`src/rtl/point_word_deserializer.sv`:
```
// point_word_deserializer: assembles a serialized (x,y) curve point from words with framing and range checks
module point_word_deserializer #(
  parameter int P_WIDTH = 256,
  parameter int WORD_WIDTH = 32,
  parameter logic [P_WIDTH-1:0] P_MOD = 256'hFFFFFFFF_FFFFFFFF_FFFFFFFF_FFFFFFFF_FFFFFFFF_FFFFFFFF_FFFFFFFE_FFFFFC2F
) (
  input  logic                   clk,
  input  logic                   reset_n,
  input  logic [WORD_WIDTH-1:0]  in_word,
  input  logic                   in_valid,
  input  logic                   in_last,
  output logic                   in_ready,
  output logic [2*P_WIDTH-1:0]   point_out,
  output logic                   point_valid,
  input  logic                   point_ready,
  output logic                   range_err,
  output logic                   is_inf,
  output logic                   frame_err
);
  localparam int NW = P_WIDTH / WORD_WIDTH;
  localparam int CW = NW > 1 ? $clog2(NW) : 1;
  typedef enum logic [1:0] {COLLECT_X, COLLECT_Y, OUTPUT, DRAIN} state_t;
  state_t state_q;
  logic [CW-1:0] cnt_q, slot;
  logic [P_WIDTH-1:0] x_q, y_q, y_d;
  logic in_ready_q, point_valid_q, range_err_q, is_inf_q, frame_err_q;
  logic accept, last_cnt;
  assign accept = in_valid && in_ready_q;
  assign last_cnt = cnt_q == CW'(NW - 1);
  assign slot = CW'(NW - 1) - cnt_q;
  assign in_ready = in_ready_q;
  assign point_valid = point_valid_q;
  assign range_err = range_err_q;
  assign is_inf = is_inf_q;
  assign frame_err = frame_err_q;
  assign point_out = {x_q, y_q};
  // y with the incoming word placed, so the checks see the complete coordinate on the final word
  always_comb begin
    y_d = y_q;
    y_d[slot*WORD_WIDTH +: WORD_WIDTH] = in_word;
  end
  // frame parser: collect x then y (MSW first), validate framing, present point until taken
  always_ff @(posedge clk or negedge reset_n) begin
    if (!reset_n) begin
      state_q <= COLLECT_X;
      cnt_q <= '0;
      x_q <= '0;
      y_q <= '0;
      in_ready_q <= 1'b0;
      point_valid_q <= 1'b0;
      range_err_q <= 1'b0;
      is_inf_q <= 1'b0;
      frame_err_q <= 1'b0;
    end else begin
      in_ready_q <= 1'b1;
      frame_err_q <= 1'b0;
      case (state_q)
        COLLECT_X: if (accept) begin
          if (in_last) begin
            frame_err_q <= 1'b1;
            cnt_q <= '0;
            x_q <= '0;
          end else begin
            x_q[slot*WORD_WIDTH +: WORD_WIDTH] <= in_word;
            cnt_q <= last_cnt ? '0 : cnt_q + 1'b1;
            state_q <= last_cnt ? COLLECT_Y : COLLECT_X;
          end
        end
        COLLECT_Y: if (accept) begin
          if (last_cnt && in_last) begin
            y_q <= y_d;
            cnt_q <= '0;
            state_q <= OUTPUT;
            in_ready_q <= 1'b0;
            point_valid_q <= 1'b1;
            range_err_q <= (x_q >= P_MOD) || (y_d >= P_MOD);
            is_inf_q <= ~|x_q && ~|y_d;
          end else if (last_cnt || in_last) begin
            frame_err_q <= 1'b1;
            cnt_q <= '0;
            x_q <= '0;
            y_q <= '0;
            state_q <= in_last ? COLLECT_X : DRAIN;
          end else begin
            y_q <= y_d;
            cnt_q <= cnt_q + 1'b1;
          end
        end
        OUTPUT: begin
          in_ready_q <= point_ready;
          if (point_ready) begin
            point_valid_q <= 1'b0;
            range_err_q <= 1'b0;
            is_inf_q <= 1'b0;
            state_q <= COLLECT_X;
          end
        end
        DRAIN: if (accept && in_last) state_q <= COLLECT_X;
        default: state_q <= COLLECT_X;
      endcase
    end
  end
endmodule
```
`config.mk`:
```
export PLATFORM = ihp-sg13g2
export DESIGN_NAME = point_word_deserializer
export DESIGN_NICKNAME = d
export VERILOG_FILES = /design/src/rtl/point_word_deserializer.sv
export SDC_FILE = /design/constraint.sdc
export NUM_CORES = 1
export LEC_CHECK = 0
export ABC_AREA = 0
export BUFFER_PORTS_ARGS = -buffer_cell sg13g2_buf_4
export CORE_MARGIN = 18
export CORE_UTILIZATION = 35
export CTS_CLUSTER_SIZE = 6
export DETAILED_ROUTE_END_ITERATION = 8
export GPL_TIMING_DRIVEN = 1
export SKIP_LAST_GASP = 1
export SYNTH_ARGS = -nofsm -noshare
export SYNTH_HDL_FRONTEND = slang
export SYNTH_SLANG_ARGS = --single-unit
```
`constraint.sdc`:
```
create_clock -name clk -period 1.5 [get_ports clk]
set_clock_uncertainty 0.05 [all_clocks]
set_input_delay 0.15 -clock clk [delete_from_list [all_inputs] [get_ports clk]]
set_output_delay 0.15 -clock clk [all_outputs]
set_load 0.02 [all_outputs]
```
==> results of run 1 <==
## registers in the layout, summed over array words and instances, names as in the netlist
| name | cells |
|---|---|
| point_valid | 1 |
| state_q | 2 |
| y_q | 256 |
| frame_err | 1 |
| range_err | 1 |
| x_q | 256 |
| is_inf | 1 |
| cnt_q | 3 |
| in_ready | 1 |
## how the worst max path moves through the flow
stage | start | to | slack, ps | cells after the start
3_3_place_gp | x_q[167]$_DFFE_PN0P_ | is_inf$_DFFE_PN0P_ | -730 | 9
3_5_place_dp | x_q[167]$_DFFE_PN0P_ | is_inf$_DFFE_PN0P_ | -720 | 9
6_report | x_q[110]$_DFFE_PN0P_ | is_inf$_DFFE_PN0P_ | -440 | 8
5_1_grt | x_q[110]$_DFFE_PN0P_ | is_inf$_DFFE_PN0P_ | -530 | 8
2_1_floorplan | cnt_q[1]$_DFFE_PN0P_ | range_err$_DFFE_PN0P_ | 50 | 10
4_1_cts | x_q[166]$_DFFE_PN0P_ | is_inf$_DFFE_PN0P_ | -460 | 9
## area by class of cell
cell class,count,area (µm²)
clock buffers,113,5130
multi-input cells,1268,13800
fillers,7087,62000
inverters,526,2870
flip-flops and latches,522,25600
repair buffers,1759,22500
## stage by stage
| step | TNS (ps) | util, % | hold slack (ps) |
|---|---|---|---|
| global route | -39670 | 53.0 | 15.3 |
| global placement | -15060 | 46.7 | 265 |
| CTS | -5180 | 51.2 | 7.95 |
| detailed placement | -29370 | 46.7 | 277 |
| floorplan | 0 | - | 197 |
| finish | -25550 | 53.0 | 30.4 |
## metal layers
metal | vias to the layer above | wire length [µm]
Metal4 | 198 | 22500
Metal3 | 2335 | 87200
Metal5 | - | 2600
Metal1 | 12900 | -
Metal2 | 14000 | 84300
## where the power goes
group / internal (mW) / switching, mW / total (mW)
clock: 10.9 / 4.96 / 15.9
sequential: 19.4 / 0.250 / 19.7
combinational: 1.81 / 2.43 / 4.24
total: 32.2 / 7.64 / 39.8
## cells in the mapped netlist, drive strengths merged
| library cell | count |
|---|---|
| a21o | 10 |
| a21oi | 29 |
| a221oi | 4 |
| a22oi | 522 |
| and2 | 12 |
| and3 | 4 |
| and4 | 16 |
| buf | 276 |
| dfrbpq | 522 |
| inv | 526 |
| mux2 | 33 |
| nand2 | 35 |
| nand2b | 10 |
| nand3 | 51 |
| nand3b | 7 |
| nand4 | 171 |
| nor2 | 66 |
| nor2b | 6 |
| nor3 | 43 |
| nor4 | 172 |
| o21ai | 45 |
| or2 | 8 |
| or3 | 4 |
| or4 | 18 |
| xnor2 | 2 |
## layout by cell type, fill, tap and decap left out, drive strengths merged, types with 29 or more instances in the layout
cell and count:
inv 526, nand4 171, nor2 66, a21oi 29, dfrbpq 522, nand2 35
nor3 43, o21ai 45, buf 1868, nand3 51, mux2 33, a22oi 522
nor4 172
## what timing repair did
item,4_1_cts,5_1_grt
pin swaps,27,163
hold buffers,1,3
setup buffers,42,21
setup endpoints to repair,438,486
resized for setup,79,164
endpoints found under the hold margin,2,5
cloned,0,0
## logic make-up after synthesis
group	count (synthesis)	share of synthesized area, %
multiplexers	33	1.29
XOR/XNOR	2	0.0626
AO/OA/AOI/OAI	610	14.1
AND/OR/NAND/NOR	623	14.0
flip-flops	522	55.2
buffers and inverters	802	15.4
## critical path: cells and delay by family, from the launching register on
| family | cells | cell delay, ps |
|---|---|---|
| AOI/OAI and AO/OA | 1 | 130 |
| buffers and inverters | 2 | 340 |
| DFF | 1 | 200 |
| and+or+nand+nor | 5 | 1080 |
==> metrics.yaml, run 1 <==
outcome:
  status: "complete, but fails checks"
  violations: "max-fanout violations, negative setup slack"
logic_synthesis:
  yosysSeqAreaShare_pct: 55.2
  syn_nets: 2629
  synth-seq-cells: 522
  ys_types: 37
  syn-instance-count: 2592
  synth_area_leaders: "dfrbpq_1 55%, a22oi_1 12%, inv_1 6.2%"
  netlist.area_leader.share_pct: 55.2
  synth_top_area_cell: "dfrbpq_1"
  syn_area_um2: 46400
  syn-mean-instance-area_um2: 17.9
  ys_warn_count: 1
detailed_routing:
  drcViolationCount: 0
  wl_per_cell_um: 46.9
  first_pass_iters: 5
  final_antenna_net_count: 0
  via_per_inst: 7.03
  num_vias: 29500
  drt_wl_total_um: 197000
  drtIter0Drc: 3756
die:
  die_w_um: 400
  die_area_um2: 160000
  pin_count: 554
  die_h_um: 400
  initial_utilization_pct: 35.2
  core_um2: 132000
  nWellTaps: 0
  rows: 96
finish:
  drive_gt1_share_pct: 27.5
  instances_no_fill: 4188
  area_delta_synth_final_pct: 50.7
  finalInstanceArea_um2: 69900
  insertedDiodeCount: 0
  fin_nets: 4218
global_route:
  grt_first_pass_wirelength_um: 263000
  overflow: 0
  use_metal3_pct: 24.8
  grt.total_usage_pct: 15.3
  grt_max_degree: 17
  metal4_usage_pct: 2.35
  metal2_usage_pct: 34.6
  grt.busiest_layer: "Metal2"
  antenna_found_initial: 0
  first_global_vias: 27600
worst_hold_path:
  whs_path_depth: 4
  worst_hold_path.endpoint: "state_q[0]$_DFFE_PN0P_"
  hp-start: "in_valid"
  hp-class: "input port to register"
placed_design:
  dp.cells: 4013
  placed_cell_area_um2: 61500
  gp_congestion: 0.668
  io_buffer_count: 553
  pre_cts_slack_ps: -721
  dp_hpwl_um: 159000
sta:
  hold_viol: 0
  setup_violations: 455
  period_share_pct: 129
  fanout_violations: 1
  drv_slew: 0
  setup_ws_ps: -437
  fmax_ghz: 0.516
  period_minus_slack_ps: 1940
  worst_pin_slew_ps: 568
  rsz0062_at_grt: "true"
  max_slew_margin_pct: 77.4
worst_setup_path:
  r2r_setup_slack_ps: -440
  cpMostUsedCell: "nand4_1"
  worstSetupPathType: "register to register"
  cp_slowest_cell: "nor4_2"
  worstPathArrival_ps: 2090
  cp_cell_sequence: "nor4_1 -> buf_2 -> nand4_1 -> nor4_2 -> buf_4 -> and4_1 -> nand4_1 -> o21ai_1"
  worstPathMaxFanout: 3
  reg2reg_from: "x_q[110]$_DFFE_PN0P_"
  r2r_cells: 8
  crit_path_end_kind: "register"
  required_ps: 1650
  critPathMaxStageDelay_ps: 410
  cp-start-kind: "register"
  r2r-end: "is_inf$_DFFE_PN0P_"
pwr:
  total_power_mw: 39.8
  p_per_area_nw_per_um2: 569
  static-leakage-power_nw: 4560
  ir_drop_mv: 18.4
clock_network:
  htreeDepth: 4
  cts_tree: "built"
  clock-root-buffer: "buf_16"
  numCtsBuffers: 104
  clk_latency_ps: 350
  cts_sinks: 522
  cts_buffer_depth: 3
  clkTransAtPathRegs_ps: 30
flow_run:
  maxCapViolations: 0
Note: power is estimated with default switching activity, not from simulation.
==> inputs of run 2 (changes only) <==
==> constraint.sdc (replaced) <==
create_clock -name clk -period 1.85 [get_ports clk]
set_clock_uncertainty 0.05 [all_clocks]
set_input_delay 0.185 -clock clk [delete_from_list [all_inputs] [get_ports clk]]
set_output_delay 0.185 -clock clk [all_outputs]
set_load 0.02 [all_outputs]
==> run 2 against run 1 <==
Effect of this change: the run still ends with max-fanout violations, negative setup slack unresolved; via count fell by 6.2%; sequential power fell by 18%; global-route usage fell by 0.53 points; combinational power fell by 36%; critical path depth rose by 1; die area did not move; utilization fell by 6.5 points; power fell by 20%; first-iteration DRC count fell by 13%.
==> metrics.yaml, run 2 (synthesized netlist as in run 1, its figures left out) <==
placed_design:
  gp_congestion: 0.653  # -2.1%
  io_buffer_count: 553  # unchanged
  placed_cell_area_um2: 55500  # -9.8%
  dp_hpwl_um: 151000  # -4.6%
  pre_cts_slack_ps: -195  # +526 ps
detailed_routing:
  via_per_inst: 7.57  # +7.6%
  drtIter0Drc: 3274  # -13%
  drt_wl_total_um: 188000  # -4.2%
  num_vias: 27600  # -6.2%
  first_pass_iters: 5  # unchanged
  dr_wl_metal3_um: 85300  # -2.2%
  wl_per_cell_um: 51.6  # +9.9%
  final_antenna_net_count: 0  # unchanged
  drt-metal2-wl_um: 80400  # -4.6%
  wl_metal4_um: 20400  # -9.2%
  drcViolationCount: 0  # unchanged
global_route:
  grt.total_usage_pct: 14.7  # -0.53 points
  grt.busiest_layer: "Metal2"
  antenna_found_initial: 0  # unchanged
  metal2_usage_pct: 33.4  # -1.2 points
  first_global_vias: 25500  # -7.6%
  use_metal3_pct: 24.1  # -0.68 points
  metal4_usage_pct: 2.15  # -0.20 points
  grt_first_pass_wirelength_um: 252000  # -4.0%
  grt_max_degree: 17  # unchanged
  overflow: 0  # unchanged
worst_setup_path:
  worstPathArrival_ps: 2050  # -40 ps
  worstSetupPathType: "input port to register"
  crit_path_end_kind: "register"
  worstPathMaxFanout: 7  # +4
  cp-start-kind: "input port"
  required_ps: 2030  # +380 ps
sta:
  worst_pin_slew_ps: 529  # -38.1 ps
  rsz0062_at_grt: "true"
  drv_slew: 0  # unchanged
  period_share_pct: 101
  period_minus_slack_ps: 1870
  fanout_violations: 1  # unchanged
  max_slew_margin_pct: 78.9  # +1.5 points
  hold_viol: 0  # unchanged
  setup_ws_ps: -22.0  # +415 ps
  fmax_ghz: 0.534
  setup_tns_ps: -22.0  # +25,520 ps
  setup_violations: 1  # -99.8%
die:
  die_area_um2: 160000  # unchanged
  pin_count: 554  # unchanged
  die_h_um: 400  # unchanged
  initial_utilization_pct: 35.2  # unchanged
  rows: 96  # unchanged
  nWellTaps: 0  # unchanged
  die_w_um: 400  # unchanged
  core_um2: 132000  # unchanged
flow_run:
  maxCapViolations: 0  # unchanged
pwr:
  ir_drop_mv: 11.6  # -37%
  static-leakage-power_nw: 4900  # +7.4%
  p_per_area_nw_per_um2: 516  # -9.4%
  total_power_mw: 31.7  # -20%
finish:
  final_common_cell: "buf_4"
  fin_util_pct: 46.5  # -6.5 points
  layout_common_cells: "571 x buf_4, 525 x inv_1, 522 x a22oi_1, 520 x dfrbpq_1, 503 x buf_1"
  drive_gt1_share_pct: 24.0  # -3.5 points
  fin_nets: 3681  # -13%
  finalInstanceArea_um2: 61400  # -12%
  top_regs: "x_q x256, y_q x256, cnt_q x3"
  area_delta_synth_final_pct: 32.3
  insertedDiodeCount: 0  # unchanged
clock_network:
  htreeDepth: 4  # unchanged
  numCtsBuffers: 104  # unchanged
  clkTransAtPathRegs_ps: 20  # about the same
  cts_tree: "built"
  clock-root-buffer: "buf_16"
  cts_buffer_depth: 3  # unchanged
  clk_latency_ps: 360  # about the same
  cts_sinks: 522  # unchanged
outcome:
  status: "complete, but fails checks"
  violations: "max-fanout violations, negative setup slack"
worst_hold_path:
  hp-class: "input port to register"
==> run 2: report_power, final <==
part	switching [mW]	internal, mW
Clock	4.00	8.84
Sequential	0.315	15.8
Combinational	1.73	0.998
Total	6.05	25.6
==> run 2: worst paths after layout <==
kind                                 startpoint                     end  slack [ps]  cells past startpoint
setup reg to reg           cnt_q[1]$_DFFE_PN0P_      is_inf$_DFFE_PN0P_           0                      9
max in group asynchronous               reset_n    y_q[101]$_DFFE_PN0P_         930                      4
hold reg to reg              y_q[9]$_DFFE_PN0P_      y_q[9]$_DFFE_PN0P_         280                      2
min in group asynchronous               reset_n     y_q[76]$_DFFE_PN0P_         230                      2
setup / recovery                     in_word[6]      is_inf$_DFFE_PN0P_         -20                      9
hold / removal                         in_valid  state_q[0]$_DFFE_PN0P_          50                      4
==> run 2: worst max-delay path, stage by stage <==
cell and delay, ps:
dlygate4sd3_1 360, buf_4 110, nor4_1 330, nand4_1 190, buf_1 150, o21ai_1 160
and4_1 240, nand4_1 190, o21ai_1 120
==> run 2: metrics by stage <==
step           hold WS, ps  cells
3_5_place_dp           259   3502
2_1_floorplan          232   2592
4_1_cts             0.0310   3623
5_1_grt               36.7   3651
3_3_place_gp           260   3501
6_report              54.6   3651
==> run 2: cell type report <==
type | count | area (µm²)
Clock buffer | 113 | 5130
Fill cell | 7596 | 70500
Inverter | 526 | 2870
Multi-Input combinational cell | 1268 | 13900
Sequential cell | 522 | 25600
Timing Repair Buffer | 1222 | 13900
==> run 2: repair_timing <==
| action | 4_1_cts | 5_1_grt |
|---|---|---|
| hold buffers | 5 | 4 |
| endpoints found under the hold margin | 9 | 9 |
| resized for setup | 6 | 31 |
| setup buffers | 3 | 25 |
| endpoints found under the setup margin | 1 | 202 |
| pin swaps | 6 | 26 |
==> run 2: layer usage <==
metal   vias up  share of wire, %
Metal5        -               1.2
Metal4      243                11
Metal3     2267                45
Metal2    13300                43
Metal1    11800                 -
